**config.mk**
```make
export PLATFORM = asap7
export DESIGN_NAME = tlc_phase_scheduler
export DESIGN_NICKNAME = d
export VERILOG_FILES = /design/src/rtl/tlc_phase_scheduler.sv
export SDC_FILE = /design/constraint.sdc
export NUM_CORES = 1
export LEC_CHECK = 0
export BUFFER_PORTS_ARGS = -buffer_cell BUFx4_ASAP7_75t_R
export CAP_MARGIN = 20
export CORE_MARGIN = 2.5
export CORE_UTILIZATION = 45
export CORNER = BC
export CTS_CLUSTER_SIZE = 10
export DETAILED_ROUTE_END_ITERATION = 7
export PLACE_DENSITY = 0.75
export SYNTH_ARGS = -nofsm -noshare
export SYNTH_HDL_FRONTEND = slang
export SYNTH_SLANG_ARGS = --single-unit
```
**constraint.sdc**
```tcl
# times in ps, capacitances in fF
create_clock -name clock -period 409 [get_ports clock]
set_clock_uncertainty 5 [all_clocks]
set_input_delay 61.35 -clock clock [delete_from_list [all_inputs] [get_ports clock]]
set_output_delay 61.35 -clock clock [all_outputs]
set_load 0.5 [all_outputs]
```
**src/rtl/tlc_phase_scheduler.sv**
```systemverilog
// Right-of-way sequencer for the 4-way junction: green/yellow/all-red phases timed in ticks.
// Optional build macro TLC_EMG_PREEMPT_EN lets an emergency on another road cut green short of MIN_GREEN.
module tlc_phase_scheduler #(
  parameter int MIN_GREEN = 4,
  parameter int MAX_GREEN = 16,
  parameter int YELLOW    = 3,
  parameter int ALL_RED   = 2,
  parameter int TW        = 5
) (
  input  logic        clock,
  input  logic        clear,
  input  logic        tick,
  input  logic [11:0] dens,
  input  logic [3:0]  emg,
  output logic [3:0]  green,
  output logic [3:0]  yellow,
  output logic        all_red,
  output logic [1:0]  phase,
  output logic [1:0]  state,
  output logic        preempted
);

  typedef enum logic [1:0] {
    ST_ALLRED = 2'd0,
    ST_GREEN  = 2'd1,
    ST_YELLOW = 2'd2
  } state_t;

  state_t        cur_st, nxt_st;
  logic [TW-1:0] timer, timer_n;
  logic [1:0]    phase_n;
  logic [3:0]    green_n, yellow_n;
  logic          all_red_n, preempted_n;

  logic [1:0]    lvl [4];
  logic [1:0]    max_lvl, sel, cand;
  logic          found;
  logic          emg_other, higher_other, min_ok, max_hit, preempt_end, green_end;

  function automatic logic [3:0] onehot(input logic [1:0] p);
    return 4'b0001 << p;
  endfunction

  always_comb begin
    for (int i = 0; i < 4; i++) begin
      lvl[i] = dens[3*i+2] ? 2'd3 : dens[3*i+1] ? 2'd2 : dens[3*i] ? 2'd1 : 2'd0;
    end
  end

  // Next road: lowest emergency, else densest road searched round-robin from phase+1.
  always_comb begin
    max_lvl = 2'd0;
    sel     = phase + 2'd1;
    cand    = 2'd0;
    found   = 1'b0;
    for (int i = 0; i < 4; i++) begin
      if (lvl[i] > max_lvl) max_lvl = lvl[i];
    end
    if (|emg) begin
      for (int i = 3; i >= 0; i--) begin
        if (emg[i]) sel = 2'(i);
      end
    end else if (max_lvl != 2'd0) begin
      for (int k = 1; k <= 4; k++) begin
        cand = phase + 2'(k);
        if (!found && lvl[cand] == max_lvl) begin
          sel   = cand;
          found = 1'b1;
        end
      end
    end
  end

  always_comb begin
    emg_other    = |(emg & ~onehot(phase));
    higher_other = 1'b0;
    for (int i = 0; i < 4; i++) begin
      if (2'(i) != phase && lvl[i] > lvl[phase]) higher_other = 1'b1;
    end
    min_ok  = timer >= TW'(MIN_GREEN - 1);
    max_hit = timer == TW'(MAX_GREEN - 1);
`ifdef TLC_EMG_PREEMPT_EN
    preempt_end = emg_other;
`else
    preempt_end = emg_other && min_ok;
`endif
    // An emergency on the served road vetoes every way out of green.
    green_end = !emg[phase] &&
                (max_hit || preempt_end || (min_ok && (lvl[phase] == 2'd0 || higher_other)));
  end

  always_comb begin
    nxt_st      = cur_st;
    timer_n     = timer;
    phase_n     = phase;
    green_n     = green;
    yellow_n    = yellow;
    all_red_n   = all_red;
    preempted_n = 1'b0;
    case (cur_st)
      ST_ALLRED: if (tick) begin
        if (timer == TW'(ALL_RED - 1)) begin
          nxt_st    = ST_GREEN;
          timer_n   = '0;
          phase_n   = sel;
          green_n   = onehot(sel);
          all_red_n = 1'b0;
        end else begin
          timer_n = timer + TW'(1);
        end
      end
      ST_GREEN: if (tick) begin
        if (green_end) begin
          nxt_st      = ST_YELLOW;
          timer_n     = '0;
          green_n     = 4'b0000;
          yellow_n    = onehot(phase);
          preempted_n = emg_other;
        end else if (!max_hit) begin
          // Timer parks at MAX_GREEN-1 while an emergency holds green.
          timer_n = timer + TW'(1);
        end
      end
      ST_YELLOW: if (tick) begin
        if (timer == TW'(YELLOW - 1)) begin
          nxt_st    = ST_ALLRED;
          timer_n   = '0;
          yellow_n  = 4'b0000;
          all_red_n = 1'b1;
        end else begin
          timer_n = timer + TW'(1);
        end
      end
      default: begin
        nxt_st    = ST_ALLRED;
        timer_n   = '0;
        green_n   = 4'b0000;
        yellow_n  = 4'b0000;
        all_red_n = 1'b1;
      end
    endcase
  end

  always_ff @(posedge clock) begin
    if (clear) begin
      cur_st    <= ST_ALLRED;
      timer     <= '0;
      phase     <= 2'd0;
      green     <= 4'b0000;
      yellow    <= 4'b0000;
      all_red   <= 1'b1;
      preempted <= 1'b0;
    end else begin
      cur_st    <= nxt_st;
      timer     <= timer_n;
      phase     <= phase_n;
      green     <= green_n;
      yellow    <= yellow_n;
      all_red   <= all_red_n;
      preempted <= preempted_n;
    end
  end

  assign state = cur_st;

endmodule

```
**asap7_excerpts/config.mk**
```make
# Excerpt of asap7/config.mk
# A value set with ?= is a default, which the design's own settings replace.
export DONT_USE_CELLS          = *x1p*_ASAP7* *xp*_ASAP7*
export DONT_USE_CELLS          += SDF* ICG*
export IO_PLACER_H             ?= M4
export IO_PLACER_V             ?= M5
export PLACE_DENSITY ?= 0.60
export MIN_ROUTING_LAYER       ?= M2
export MIN_CLK_ROUTING_LAYER   ?= M4
export MAX_ROUTING_LAYER       ?= M7
```
**asap7_excerpts/tech.lef**
```lef
# Excerpt of asap7/lef/asap7_tech_1x_201209.lef
LAYER M1
  TYPE ROUTING ;
  DIRECTION VERTICAL ;
  PITCH 0.036 ;
  WIDTH 0.018 ;
END M1
LAYER M2
  TYPE ROUTING ;
  DIRECTION HORIZONTAL ;
  WIDTH 0.018 ;
  PITCH 0.045 0.036 ;
END M2
LAYER M3
  TYPE ROUTING ;
  DIRECTION VERTICAL ;
  PITCH 0.036 ;
  WIDTH 0.018 ;
END M3
LAYER M4
  TYPE ROUTING ;
  DIRECTION HORIZONTAL ;
  PITCH 0.048 ;
  WIDTH 0.024 ;
END M4
LAYER M5
  TYPE ROUTING ;
  DIRECTION VERTICAL ;
  PITCH 0.048 ;
  WIDTH 0.024 ;
END M5
LAYER M6
  TYPE ROUTING ;
  DIRECTION HORIZONTAL ;
  PITCH 0.064 ;
  WIDTH 0.032 ;
END M6
LAYER M7
  TYPE ROUTING ;
  DIRECTION VERTICAL ;
  PITCH 0.064 ;
  WIDTH 0.032 ;
  TYPE ROUTING ;
  DIRECTION VERTICAL ;
END M7
# Excerpt of asap7/lef/asap7sc7p5t_28_R_1x_220121a.lef
SITE asap7sc7p5t
  CLASS CORE ;
  SIZE 0.054 BY 0.270 ;
END asap7sc7p5t
```
**asap7_excerpts/setRC.tcl**
```tcl
# Excerpt of asap7/setRC.tcl
# kohm/um and fF/um, for estimates until the routed wires are extracted.
set_layer_rc -layer M2 -resistance 4.62311E-02 -capacitance 1.84542E-01
set_layer_rc -layer M3 -resistance 3.63251E-02 -capacitance 1.53955E-01
set_layer_rc -layer M4 -resistance 2.03083E-02 -capacitance 1.89434E-01
set_layer_rc -layer M5 -resistance 1.93005E-02 -capacitance 1.71593E-01
set_layer_rc -layer M6 -resistance 1.18619E-02 -capacitance 1.76146E-01
set_layer_rc -layer M7 -resistance 1.25311E-02 -capacitance 1.47030E-01
set_wire_rc -signal -resistance 3.23151E-02 -capacitance 1.73323E-01
set_wire_rc -clock -resistance 5.13971E-02 -capacitance 1.44549E-01
```
**asap7_excerpts/cells.lib**
```liberty
/* An excerpt, not the whole library; the values are those that the flow read. Cells: for some kinds
   of gate, the type with the most instances after synthesis of run 1. Some cells of the worst setup
   path after layout of run 1 are included. Delay tables are given for some arcs of that path, cut
   to the rows and columns near its slews and loads. Of an arc's conditions, only those that set its
   delay on the path are kept. All files have the units and conditions of the first. Everything else
   is left out. */
/* asap7/lib/NLDM/asap7sc7p5t_AO_RVT_FF_nldm_211120.lib.gz */
library (asap7sc7p5t_AO_RVT_FF_nldm_211120) {
  delay_model : table_lookup;
  capacitive_load_unit (1,ff);
  leakage_power_unit : "1pW";
  time_unit : "1ps";
  voltage_unit : "1V";
  input_threshold_pct_fall : 50;
  input_threshold_pct_rise : 50;
  nom_temperature : 0;
  nom_voltage : 0.77;
  output_threshold_pct_fall : 50;
  output_threshold_pct_rise : 50;
  slew_lower_threshold_pct_fall : 10;
  slew_lower_threshold_pct_rise : 10;
  slew_upper_threshold_pct_fall : 90;
  slew_upper_threshold_pct_rise : 90;
  operating_conditions (PVT_0P77V_0C) {
    process : 1;
    temperature : 0;
    voltage : 0.77;
  }
  lu_table_template (delay_template_7x7_x1) {
    variable_1 : input_net_transition;
    variable_2 : total_output_net_capacitance;
  }
  cell (AO21x1_ASAP7_75t_R) {
    area : 0.08748;
    leakage_power () {
      value : 82.0151;
    }
    pin (Y) {
      direction : output;
      function : "(A1 * A2) + (B)";
    }
    pin (A1) {
      direction : input;
      capacitance : 0.620008;
    }
    pin (A2) {
      direction : input;
      capacitance : 0.634173;
    }
    pin (B) {
      direction : input;
      capacitance : 0.634463;
    }
  }
  cell (AO33x2_ASAP7_75t_R) {
    area : 0.1458;
    pin (Y) {
      direction : output;
      function : "(A1 * A2 * A3) + (B1 * B2 * B3)";
      timing () {
        related_pin : "B1";
        timing_sense : positive_unate;
        timing_type : combinational;
        when : "(A1 * A2 * !A3 * B2 * B3)";
        cell_rise (delay_template_7x7_x1) {
          index_1 ("5, 10, 20");
          index_2 ("1.44, 2.88");
          values ( \
            "21.32, 24.527", \
            "22.5985, 25.8033", \
            "25.4585, 28.6548" \
          );
        }
      }
    }
    pin (A1) {
      direction : input;
      capacitance : 0.545852;
    }
    pin (A2) {
      direction : input;
      capacitance : 0.48147;
    }
    pin (A3) {
      direction : input;
      capacitance : 0.514887;
    }
    pin (B1) {
      direction : input;
      capacitance : 0.579361;
    }
    pin (B2) {
      direction : input;
      capacitance : 0.521092;
    }
    pin (B3) {
      direction : input;
      capacitance : 0.542474;
    }
  }
}
/* asap7/lib/NLDM/asap7sc7p5t_INVBUF_RVT_FF_nldm_220122.lib.gz */
library (asap7sc7p5t_INVBUF_RVT_FF_nldm_211120) {
  lu_table_template (delay_template_7x7_x1) {
    variable_1 : input_net_transition;
    variable_2 : total_output_net_capacitance;
  }
  cell (INVx1_ASAP7_75t_R) {
    area : 0.04374;
    leakage_power () {
      value : 32.6162;
    }
    pin (Y) {
      direction : output;
      function : "!A";
    }
    pin (A) {
      direction : input;
      capacitance : 0.683716;
    }
  }
  cell (INVx3_ASAP7_75t_R) {
    area : 0.0729;
    pin (Y) {
      direction : output;
      function : "!A";
      timing () {
        related_pin : "A";
        timing_sense : negative_unate;
        timing_type : combinational;
        cell_fall (delay_template_7x7_x1) {
          index_1 ("20, 40, 80");
          index_2 ("5.76, 11.52, 23.04, 46.08");
          values ( \
            "11.5694, 16.7122, 25.6521, 43.4184", \
            "14.8628, 21.7159, 32.1808, 49.7489", \
            "18.9832, 28.1473, 41.9186, 62.8259" \
          );
        }
      }
    }
    pin (A) {
      direction : input;
      capacitance : 1.95945;
    }
  }
}
/* asap7/lib/NLDM/asap7sc7p5t_SIMPLE_RVT_FF_nldm_211120.lib.gz */
library (asap7sc7p5t_SIMPLE_RVT_FF_nldm_250407) {
  lu_table_template (delay_template_7x7) {
    variable_1 : input_net_transition;
    variable_2 : total_output_net_capacitance;
  }
  cell (NOR2x1_ASAP7_75t_R) {
    area : 0.08748;
    cell_leakage_power : 45.8729;
    leakage_power () {
      value : 45.8729;
    }
    pin (Y) {
      direction : output;
      function : "(!A * !B)";
    }
    pin (A) {
      direction : input;
      capacitance : 1.08944;
    }
    pin (B) {
      direction : input;
      capacitance : 1.10419;
    }
  }
  cell (OR3x2_ASAP7_75t_R) {
    area : 0.10206;
    pin (Y) {
      direction : output;
      function : "(A) + (B) + (C)";
      timing () {
        related_pin : "B";
        timing_sense : positive_unate;
        timing_type : combinational;
        cell_fall (delay_template_7x7) {
          index_1 ("10, 20");
          index_2 ("1.44, 2.88");
          values ( \
            "24.965, 27.8852", \
            "27.2098, 30.1221" \
          );
        }
      }
    }
    pin (A) {
      direction : input;
      capacitance : 0.654571;
    }
    pin (B) {
      direction : input;
      capacitance : 0.613134;
    }
    pin (C) {
      direction : input;
      capacitance : 0.643408;
    }
  }
}
/* asap7/lib/NLDM/asap7sc7p5t_SEQ_RVT_FF_nldm_220123.lib */
library (asap7sc7p5t_SEQ_RVT_FF_nldm_220123) {
  lu_table_template (delay_template_7x7) {
    variable_1 : input_net_transition;
    variable_2 : total_output_net_capacitance;
  }
  cell (DFFHQNx1_ASAP7_75t_R) {
    area : 0.2916;
    pin (QN) {
      direction : output;
      function : "IQN";
      timing () {
        related_pin : "CLK";
        timing_sense : non_unate;
        timing_type : rising_edge;
        cell_rise (delay_template_7x7) {
          index_1 ("20, 40");
          index_2 ("0.72, 1.44");
          values ( \
            "37.8917, 41.225", \
            "41.5975, 44.9369" \
          );
        }
      }
    }
    pin (CLK) {
      direction : input;
      capacitance : 0.52201;
    }
    pin (D) {
      direction : input;
      capacitance : 0.62135;
    }
    ff (IQN,IQNN) {
      clocked_on : "CLK";
      next_state : "!D";
    }
  }
}
```
* Use of the excerpt's cells after synthesis of run 1
** Cells by type
- INVx1 :: number 30, total area 1.312 um2
- NOR2x1 :: number 23, total area 2.012 um2
- AO21x1 :: number 21, total area 1.837 um2
- DFFHQNx1 :: number 19, total area 5.540 um2
- OR3x2 :: number 2, total area 0.204 um2
- AO33x2 :: number 1, total area 0.146 um2
- INVx3 :: number 1, total area 0.073 um2
- other types (33) :: number 154, total area 17.146 um2
- all cells :: number 251, total area 28.271 um2

* Worst setup path after layout of run 1, arc by arc
Extracted parasitics: loads include the wires, and delays are computed at the effective capacitance, not at the whole load.
** Start of the path
- Path type :: reg2reg
- Clock arrival at the launching flip-flop :: 32.7 ps
** Arcs
- DFFHQNx1 :: arc CLK to QN, edge in and out rise to rise, input wire delay 0.0 ps, slew at the input 23.4 ps, output load 0.77 fF, arc delay 38.8 ps
- BUFx3 :: arc A to Y, edge in and out rise to rise, input wire delay 0.1 ps, slew at the input 12.7 ps, output load 23.93 fF, arc delay 30.1 ps
- INVx3 :: arc A to Y, edge in and out rise to fall, input wire delay 9.1 ps, slew at the input 61.7 ps, output load 11.66 fF, arc delay 24.2 ps
- OA211x2 :: arc B to Y, edge in and out fall to fall, input wire delay 2.2 ps, slew at the input 35.0 ps, output load 4.42 fF, arc delay 40.4 ps
- OR3x2 :: arc B to Y, edge in and out fall to fall, input wire delay 0.5 ps, slew at the input 19.7 ps, output load 1.90 fF, arc delay 28.0 ps
- AO32x1 :: arc A3 to Y, edge in and out fall to fall, input wire delay 0.0 ps, slew at the input 11.9 ps, output load 2.27 fF, arc delay 28.2 ps
- NAND3x1 :: arc A to Y, edge in and out fall to rise, input wire delay 0.2 ps, slew at the input 16.5 ps, output load 1.82 fF, arc delay 13.9 ps
- AND5x1 :: arc E to Y, edge in and out rise to rise, input wire delay 0.1 ps, slew at the input 20.7 ps, output load 0.67 fF, arc delay 30.9 ps
- OR3x2 :: arc B to Y, edge in and out rise to rise, input wire delay 0.1 ps, slew at the input 12.1 ps, output load 5.18 fF, arc delay 19.4 ps
- AO33x2 :: arc B1 to Y, edge in and out rise to rise, input wire delay 0.4 ps, slew at the input 18.7 ps, output load 0.73 fF, arc delay 23.5 ps
** At the end point
- Arrival time :: 322.7 ps
- Required time :: 432.3 ps
- Slack :: 109.5 ps

==> results.sh, run 1 <==
export IMPL_drive_above_1_share_pct=35.2
export IMPL_finalSetupViolCount=0
export IMPL_final_common_cell="BUFx4"
export IMPL_slew_viol_final=0
export IMPL_io_buffers=32
export IMPL_path_clk_slew_ps=24
export IMPL_finalSetupTns_ps=0
export IMPL_wl_m4_um=71
export IMPL_critPathBufInv=2
export IMPL_synthDistinctLibCells=40
export IMPL_fin_crit_sh_pct=73.2
export IMPL_cts_buffer_depth=2
export IMPL_drcViolationCount=0
export IMPL_nets=293
export IMPL_ys_ff_latch=19
export IMPL_cts_tree="done"
export IMPL_grt_max_degree=26
export IMPL_vias_per_cell=6.97
export IMPL_num_fill_cells=329
export IMPL_end_kind="flop"
export IMPL_wire_per_inst_um=1.76
export IMPL_synthTopCellsByArea="DFFHQNx1, NOR2x1, AO21x1, INVx1, OA211x2"
export IMPL_power_density_nw_per_um2=9190
export IMPL_synth_top_area_share_pct=19.6
export IMPL_final_cell_mix="BUFx4, INVx1, NOR2x1"
export IMPL_insertion_delay_ps=34
export IMPL_dr_wl_m3_um=275
export IMPL_path_max_fanout=25
export IMPL_dpl_hpwl_um=471
export IMPL_yosys_warnings=1
export IMPL_required_ps=432
export IMPL_cp_top_family="simple AND/OR/NAND/NOR gates"
export IMPL_areaGrowthSynthToFinish_pct=13.8
export IMPL_htree_num_levels=1
export IMPL_cts_buffers=3
export IMPL_drtPass1Iterations=4
export IMPL_cpMostUsedCell="OR3x2"
export IMPL_synth_avg_cell_area_sq_um=0.113
export IMPL_die_w_um=12.9
export IMPL_synth_net_count=270
export IMPL_cp_slowest_cell="OA211x2"
export IMPL_floorplan_initialDensity_pct=47.4
export IMPL_rsz0062_at_grt="no"
export IMPL_yosys_area_top_type="DFFHQNx1"
export IMPL_io_pins=33
export IMPL_fmax_mhz=3340
export IMPL_ant_nets=0
export IMPL_status="completed"
export IMPL_synth_async_sr_flop_share_pct=0
export IMPL_rows=28
export IMPL_fin_crit_ps=299
export IMPL_grt_use_total_pct=4.17
export IMPL_gp_congestion=0.552
export IMPL_r2r_slack_ps=110
export IMPL_ctsResizeCount=0
export IMPL_crit_path_cell_trace="BUFx3 > INVx3 > OA211x2 > OR3x2 > AO32x1 > NAND3x1 > AND5x1 > OR3x2 > AO33x2"
export IMPL_hold_violations=0
export IMPL_hp_class="flop to flop"
export IMPL_die_y_um=12.9
export IMPL_cts_sinks=19
export IMPL_grt_pass1_wl_um=940
export IMPL_syn_inst=251
export IMPL_relSlewSlack_pct=74.6
export IMPL_synth_top_flop_cell="DFFHQNx1"
export IMPL_worstSetupPathType="flop to flop"
export IMPL_core_area_sq_um=59.6
export IMPL_worst_pin_slew_ps=81.3
export IMPL_yosysSeqAreaShare_pct=19.6
export IMPL_grt_pass1_vias=2066
export IMPL_placed_cells=325
export IMPL_antenna_cells=0
export IMPL_p_leak_nw=20.7
export IMPL_cp_start_kind="flop"
export IMPL_cts_setup_buffers=0
export IMPL_num_vias=2293
export IMPL_cts_root_buf="BUFx2"
export IMPL_drt_total_wl_um=580
export IMPL_max_stage_delay_ps=40
export IMPL_syn_area_sq_um=28.3
export IMPL_drt_iter0_drc=72
export IMPL_ir_drop_uv=1770
export IMPL_cts_hold_buf=0
export IMPL_fp_dieArea_sq_um=167
export IMPL_arrival_ps=323
export IMPL_grt_overflow=0
export IMPL_drv_cap=0
export IMPL_final_cells=329
export IMPL_m2_length_um=217
-- flip-flops by register name (all words and copies together), names as in the netlist --
name       cells
yellow         4
phase          2
state          2
all_red        1
timer          5
green          4
preempted      1
-- final timing paths --
path              end  depth (start not counted)      from
max          green[2]                          9  phase[1]
min          green[1]                          1  green[1]
max reg2reg  green[2]                          9  phase[1]
min reg2reg  green[1]                          1  green[1]
-- power by group --
part / switching [mW] / internal [mW]
clock network: 0.0217 / 0.0131
registers: 0.0119 / 0.0832
logic: 0.0862 / 0.0794
-- per-stage QoR --
stage	util [%]	hold WS (ps)	worst slack [ps]	cell area, sq um	power [mW]
final	54.0	31.1	110	32.2	0.296
after global routing	54.0	32.6	102	32.2	0.306
after CTS	54.0	31.4	116	32.2	0.296
after detailed placement	53.5	30.8	103	31.9	0.263
after global placement	53.5	30.5	104	31.9	0.263
after floorplan	-	29.3	118	28.3	0.239
-- worst reg2reg max path, stage delays in order, from the launching register on --
cell      delay, ps
DFFHQNx1         39
BUFx3            30
INVx3            33
OA211x2          43
OR3x2            28
AO32x1           28
NAND3x1          14
AND5x1           31
OR3x2            19
AO33x2           24
-- cell type report --
cell class              instances  area, sq um  share of cell area (%)
clock buffers                   4        0.292                   0.907
multi-input cells             185         19.9                    61.8
inverters                      31         1.39                    4.31
repair buffers                 34         3.44                    10.7
flip-flops and latches         19         5.54                    17.2
well taps                      56         1.63                    5.08
-- synth_stat cells (all sizes together), types with 2 or more instances --
library cell / number
AND3: 13
NOR3: 3
OA21: 11
INV: 31
OR4: 9
OAI22: 2
AND2: 6
AO32: 5
NOR2: 23
AND4: 5
OAI21: 8
NAND3: 3
AOI211: 5
NAND2: 12
OR3: 15
AO21: 21
OR2: 13
AOI21: 4
AND5: 5
AO211: 3
OA211: 11
AO31: 2
BUF: 16
DFFHQN: 19
-- logic make-up after synthesis --
family / after synthesis / share of synthesized area [%]
compound gates: 77 / 33.2
xor+xnor: 1 / 0.567
buf+inv: 47 / 10.1
flops: 19 / 19.6
simple gates: 107 / 36.6
-- metal layers --
layer | part of all wire (%) | global-route usage [%]
M7 | 0 | 0
M6 | 0 | 0
M5 | 2.8 | 1.24
M4 | 12 | 1.60
M3 | 47 | 8.36
M2 | 37 | 8.96
(Power assumes the default switching activity.)
==> inputs of run 2 (changes only) <==
--- a/config.mk
+++ b/config.mk
@@ -5,6 +5,7 @@
 export SDC_FILE = /design/constraint.sdc
 export NUM_CORES = 1
 export LEC_CHECK = 0
+export ABC_AREA = 1
 export BUFFER_PORTS_ARGS = -buffer_cell BUFx4_ASAP7_75t_R
 export CAP_MARGIN = 20
 export CORE_MARGIN = 2.5
@@ -12,7 +13,7 @@
 export CORNER = BC
 export CTS_CLUSTER_SIZE = 10
 export DETAILED_ROUTE_END_ITERATION = 7
-export PLACE_DENSITY = 0.75
+export PLACE_DENSITY = 0.74
 export SYNTH_ARGS = -nofsm -noshare
 export SYNTH_HDL_FRONTEND = slang
 export SYNTH_SLANG_ARGS = --single-unit
==> constraint.sdc (replaced) <==
# times in ps, capacitances in fF
create_clock -name clock -period 300 [get_ports clock]
set_clock_uncertainty 5 [all_clocks]
set_input_delay 45 -clock clock [delete_from_list [all_inputs] [get_ports clock]]
set_output_delay 45 -clock clock [all_outputs]
set_load 0.5 [all_outputs]
==> run 2 against run 1 <==
Effect of this change:
- total power is 15% higher
- critical path type unchanged
- routed wire length is 12% higher
- largest cell class unchanged
- clock power up 39%
==> results.sh, run 2 <==
export IMPL_status="completed"
export IMPL_syn_inst=331
export IMPL_cts_tree="done"
export IMPL_arrival_ps=289
export IMPL_synthTopCellsByArea="DFFHQNx1, AOI21x1, OAI21x1, NAND2x1, NOR2x1"
export IMPL_cp_slowest_cell="DFFHQNx1"
export IMPL_floorplan_initialDensity_pct=47.0
export IMPL_synth_compound_area_share_pct=32.4
export IMPL_synthAdderAreaFrac_pct=0
export IMPL_placed_cell_area_sq_um=39.7
export IMPL_synth_top_flop_cell="DFFHQNx1"
export IMPL_power_density_nw_per_um2=8520
export IMPL_die_y_um=13.9
export IMPL_fin_crit_sh_pct=90.1
export IMPL_ctsResizeCount=0
export IMPL_insertion_delay_ps=34
export IMPL_ff_latch_area_sq_um=5.54
export IMPL_finalSetupTns_ps=0
export IMPL_fp_dieArea_sq_um=194
export IMPL_num_vias=2539
export IMPL_drt_total_wl_um=648
export IMPL_grt_max_degree=23
export IMPL_yosys_top_cells_count="INVx1, AOI21x1, NAND2x1, NOR2x1, OAI21x1"
export IMPL_cts_buffer_depth=2
export IMPL_syn_area_sq_um=36.0
export IMPL_fin_area_sq_um=40.0
export IMPL_multi_input_area_sq_um=25.7
export IMPL_grt_overflow=0
export IMPL_yosysSeqAreaShare_pct=15.4
export IMPL_reg_top3="timer x5, green x4, yellow x4"
export IMPL_critPathBufInv=2
export IMPL_yosys_area_top_type="DFFHQNx1"
export IMPL_dpl_hpwl_um=574
export IMPL_io_pins=33
export IMPL_die_w_um=13.9
export IMPL_synth_top_area_share_pct=15.4
export IMPL_cts_setup_buffers=0
export IMPL_cp_start_kind="flop"
export IMPL_top_register="timer"
export IMPL_htree_num_levels=1
export IMPL_cp_top_family="compound AO/OA/AOI/OAI gates"
export IMPL_rsz0062_at_grt="no"
export IMPL_p_leak_nw=24.3
export IMPL_ys_ff_latch=19
export IMPL_cpMostUsedCell="AOI21x1"
export IMPL_vias_per_cell=6.03
export IMPL_synthSimpleGateAreaFrac_pct=36.3
export IMPL_finalSetupViolCount=0
export IMPL_synth_avg_cell_area_sq_um=0.109
export IMPL_hp_class="primary input to flop"
export IMPL_synth_net_count=350
export IMPL_antenna_cells=0
export IMPL_fmax_mhz=3700
export IMPL_required_ps=319
export IMPL_drcViolationCount=0
export IMPL_yosys_warnings=1
export IMPL_areaGrowthSynthToFinish_pct=11.1
export IMPL_final_common_cell="INVx1"
export IMPL_drt_iter0_drc=35
export IMPL_synth_async_sr_flop_share_pct=0
export IMPL_crit_path_cell_trace="INVx3 > NAND2x1 > NAND2x1 > AND3x1 > INVx1 > AOI21x1 > AOI21x1 > OAI21x1 > AOI21x1 > AO21x1 > AOI21x1"
export IMPL_grt_pass1_wl_mm=1.11
export IMPL_synth_xor_area_share_pct=2.67
export IMPL_worstSetupPathType="flop to flop"
export IMPL_wire_per_inst_um=1.54
export IMPL_grt_pass1_vias=2364
export IMPL_drtPass1Iterations=4
export IMPL_ant_nets=0
export IMPL_rows=32
export IMPL_max_stage_delay_ps=65
export IMPL_end_kind="flop"
export IMPL_largest_reg_flops=5
export IMPL_synthDistinctLibCells=29
export IMPL_path_clk_slew_ps=25
export IMPL_hold_violations=0
export IMPL_final_cell_mix="INVx1, AOI21x1, NAND2x1"
export IMPL_num_fill_cells=430
export IMPL_drv_cap=0
export IMPL_cts_hold_buf=0
export IMPL_slew_viol_final=0
export IMPL_fin_crit_ps=270
export IMPL_core_area_sq_um=76.5
export IMPL_gp_congestion=0.564
export IMPL_cts_root_buf="BUFx2"
export IMPL_nets=377
export IMPL_io_buffers=32
export IMPL_yosysMostFrequentCell="INVx1"
export IMPL_ir_drop_uv=1740
export IMPL_worst_pin_slew_ps=73.0
export IMPL_cts_sinks=19
export IMPL_cts_buffers=3
export IMPL_relSlewSlack_pct=77.2
export IMPL_path_max_fanout=9
export IMPL_synth_comb_area_leader="simple AND/OR/NAND/NOR gates"
export IMPL_drive_above_1_share_pct=21.6
export IMPL_grt_use_total_pct=4.19
[run 2: cell count changes after synthesis, moves of 11 or more]
cell	previous run	this run
INVx1	30	54
AOI21x1	4	47
OR3x1	12	0
OAI21x1	8	37
AO21x1	21	10
NOR2x1	23	37
NAND3x1	3	16
NAND2x1	12	42
[run 2: where the power goes]
group | total (mW) | switching [mW] | leakage, nW | internal [mW]
Clock | 0.0485 | 0.0306 | 0.174 | 0.0179
Combinational | 0.185 | 0.117 | 21.0 | 0.0679
Sequential | 0.107 | 0.00526 | 3.08 | 0.102
Total | 0.341 | 0.153 | 24.3 | 0.188
[run 2: kinds of logic after synthesis]
| family | count (synthesis) |
|---|---|
| buffers and inverters | 76 |
| AND/OR/NAND/NOR | 127 |
| flip-flops | 19 |
| XOR/XNOR | 6 |
| AO/OA/AOI/OAI | 103 |
[run 2: worst paths after layout]
kind / startpoint / to / slack, ps / depth (start not counted)
setup / recovery: phase[1] / yellow[3] / 30 / 11
hold / removal: clear / timer[2] / 24 / 2
setup reg to reg: phase[1] / yellow[3] / 30 / 11
hold reg to reg: all_red / all_red / 31 / 1
[run 2: final cells by class]
cell class / instances / share of cell area, %
inverter: 60 / 6.92
clock buffer: 4 / 0.729
multi-input combinational: 236 / 64.2
timing repair buffer: 38 / 9.62
sequential: 19 / 13.8
tap: 64 / 4.66
[run 2: routing by layer]
layer  vias up  routed length, um  global-route usage (%)
M1        1108                  -                       -
M2        1335                295                    10.8
M6           0                  0                       0
M3          88                296                    7.45
M7           -                  0                       0
M5           0                 11                   0.948
M4           8                 45                    1.05
[run 2: metrics by stage]
| stage | setup WS, ps | utilization [%] | power, mW | hold slack [ps] | cells |
|---|---|---|---|---|---|
| after floorplan | 47.4 | - | 0.274 | 29.0 | 331 |
| after global placement | 26.4 | 51.9 | 0.296 | 30.0 | 417 |
| after detailed placement | 24.4 | 51.9 | 0.297 | 30.2 | 417 |
| after CTS | 30.7 | 52.3 | 0.343 | 24.0 | 421 |
| after global routing | 17.0 | 52.3 | 0.355 | 24.5 | 421 |
| final | 29.7 | 52.3 | 0.341 | 23.6 | 421 |
==> inputs of run 3 (changes only) <==
--- a/config.mk
+++ b/config.mk
@@ -9,11 +9,11 @@
 export BUFFER_PORTS_ARGS = -buffer_cell BUFx4_ASAP7_75t_R
 export CAP_MARGIN = 20
 export CORE_MARGIN = 2.5
-export CORE_UTILIZATION = 45
+export CORE_UTILIZATION = 60
 export CORNER = BC
-export CTS_CLUSTER_SIZE = 10
+export CTS_CLUSTER_SIZE = 28
 export DETAILED_ROUTE_END_ITERATION = 7
-export PLACE_DENSITY = 0.74
+export PLACE_DENSITY = 0.91
 export SYNTH_ARGS = -nofsm -noshare
 export SYNTH_HDL_FRONTEND = slang
 export SYNTH_SLANG_ARGS = --single-unit
==> run 3 against run 2 <==
Effect of this change:
- critical path depth unchanged
- register-to-register slack got worse by 2 ps
- non-clock buffer count is 1 lower
- final cell count decreased by 2.6%
- clock power is 42% higher
- critical endpoint is now yellow[2]
- largest power group unchanged
==> results.sh, run 3 (synthesized netlist as in run 2, its figures left out) <==
export IMPL_drt_iter0_drc=22
export IMPL_arrival_ps=292
export IMPL_gp_congestion=0.548
export IMPL_cts_root_buf="BUFx2"
export IMPL_fp_dieArea_sq_um=162
export IMPL_insertion_delay_ps=36
export IMPL_largest_reg_flops=5
export IMPL_drcViolationCount=0
export IMPL_top_register="timer"
export IMPL_dpl_hpwl_um=584
export IMPL_num_vias=2671
export IMPL_dr_wl_m3_um=334
export IMPL_ir_drop_uv=2210
export IMPL_cp_slowest_cell="DFFHQNx1"
export IMPL_vias_per_cell=6.51
export IMPL_reg_top3="timer x5, green x4, yellow x4"
export IMPL_final_cell_mix="INVx1, AOI21x1, NAND2x1"
export IMPL_power_density_nw_per_um2=9100
export IMPL_grt_use_total_pct=5.13
export IMPL_core_area_sq_um=55.9
export IMPL_path_max_fanout=11
export IMPL_wire_per_inst_um=1.66
export IMPL_fin_crit_sh_pct=90.7
export IMPL_floorplan_initialDensity_pct=64.4
export IMPL_rows=27
export IMPL_grt_pass1_vias=2605
export IMPL_p_seq_share_pct=29.7
export IMPL_hold_ws_ps=22.0
export IMPL_ctsResizeCount=0
export IMPL_maxUsedRoutingLayer="M5"
export IMPL_p_leak_nw=24.5
export IMPL_areaGrowthSynthToFinish_pct=10.7
export IMPL_nets=376
export IMPL_power_mw=0.363
export IMPL_die_w_um=12.7
export IMPL_setup_slack_ps=27.8
export IMPL_antenna_cells=0
export IMPL_final_common_cell="INVx1"
export IMPL_required_ps=320
export IMPL_num_fill_cells=299
export IMPL_cts_buffer_depth=2
export IMPL_rsz0062_at_grt="no"
export IMPL_wl_m4_um=56
export IMPL_grt_pass1_wl_mm=1.14
export IMPL_drtPass1Iterations=4
export IMPL_die_y_um=12.7
export IMPL_cts_hold_buf=0
export IMPL_hp_class="primary input to flop"
export IMPL_clkPwrFrac_pct=19.1
export IMPL_cp_start_kind="flop"
export IMPL_drive_above_1_share_pct=21.3
export IMPL_relSlewSlack_pct=77.3
export IMPL_cp_top_family="compound AO/OA/AOI/OAI gates"
export IMPL_drt_total_wl_um=680
export IMPL_cts_tree="done"
export IMPL_cts_sinks=19
export IMPL_path_clk_slew_ps=26
export IMPL_fin_crit_ps=272
export IMPL_htree_num_levels=1
export IMPL_p_sw_share_pct=43.1
export IMPL_io_buffers=32
export IMPL_fmax_mhz=3670
export IMPL_worst_pin_slew_ps=72.6
export IMPL_end_kind="flop"
export IMPL_dp_worst_setup_slack_ps=25.3
export IMPL_utilization_pct=71.3
export IMPL_ant_nets=0
export IMPL_grt_overflow=0
export IMPL_critPathBufInv=2
export IMPL_slew_viol_final=0
export IMPL_internal_power_mw=0.206
export IMPL_cts_setup_buffers=0
export IMPL_combPwrFrac_pct=51.3
export IMPL_cts_buffers=3
export IMPL_finalSetupViolCount=0
export IMPL_grt_max_degree=23
export IMPL_drv_cap=0
export IMPL_worstSetupPathType="flop to flop"
export IMPL_cpMostUsedCell="AOI21x1"
export IMPL_max_stage_delay_ps=65
export IMPL_switching_power_mw=0.156
export IMPL_status="completed"
export IMPL_finalSetupTns_ps=0
export IMPL_crit_path_cell_trace="INVx3 > NAND2x1 > NAND2x1 > AND3x1 > INVx1 > AOI21x1 > AOI21x1 > OAI21x1 > AOI21x1 > AO21x1 > AOI21x1"
export IMPL_hold_violations=0
export IMPL_m2_length_um=252
export IMPL_io_pins=33
==> run 3: cell count changes in the layout (fill, tap and decap cells not counted), sizes merged <==
cell  change
BUF       -1
==> run 3: layout make-up <==
class | instances | area, sq um | area share (%)
clock buffer | 4 | 0.452 | 1.13
inverter | 60 | 2.77 | 6.95
tap | 54 | 1.57 | 3.95
sequential | 19 | 5.54 | 13.9
multi-input combinational | 236 | 25.7 | 64.5
timing repair buffer | 37 | 3.82 | 9.59
==> run 3: worst paths after layout <==
check	slack, ps	cells after the start	from	endpoint
min reg2reg	31	1	all_red	all_red
max reg2reg	28	11	phase[1]	yellow[2]
max	28	11	phase[1]	yellow[2]
min	22	2	clear	timer[4]
==> run 3: stage by stage <==
stage	cells	instance area (sq um)
3_3_place_gp	406	39.4
5_1_grt	410	39.8
4_1_cts	410	39.8
3_5_place_dp	406	39.4
6_report	410	39.8
2_1_floorplan	331	36.0
==> run 3: layer usage <==
| metal | up-vias | global-route usage [%] |
|---|---|---|
| M7 | - | 0 |
| M6 | 0 | 0 |
| M5 | 0 | 1.92 |
| M4 | 26 | 1.06 |
| M3 | 121 | 10.7 |
| M2 | 1418 | 11.0 |
| M1 | 1106 | - |
==> run 3: power groups by stage <==
stage	combinational (mW)	clock [mW]	sequential, mW
2_1_floorplan	0.164	0	0.110
3_3_place_gp	0.183	0	0.111
3_5_place_dp	0.186	0	0.111
4_1_cts	0.186	0.0691	0.108
5_1_grt	0.194	0.0720	0.108
6_report	0.186	0.0691	0.108
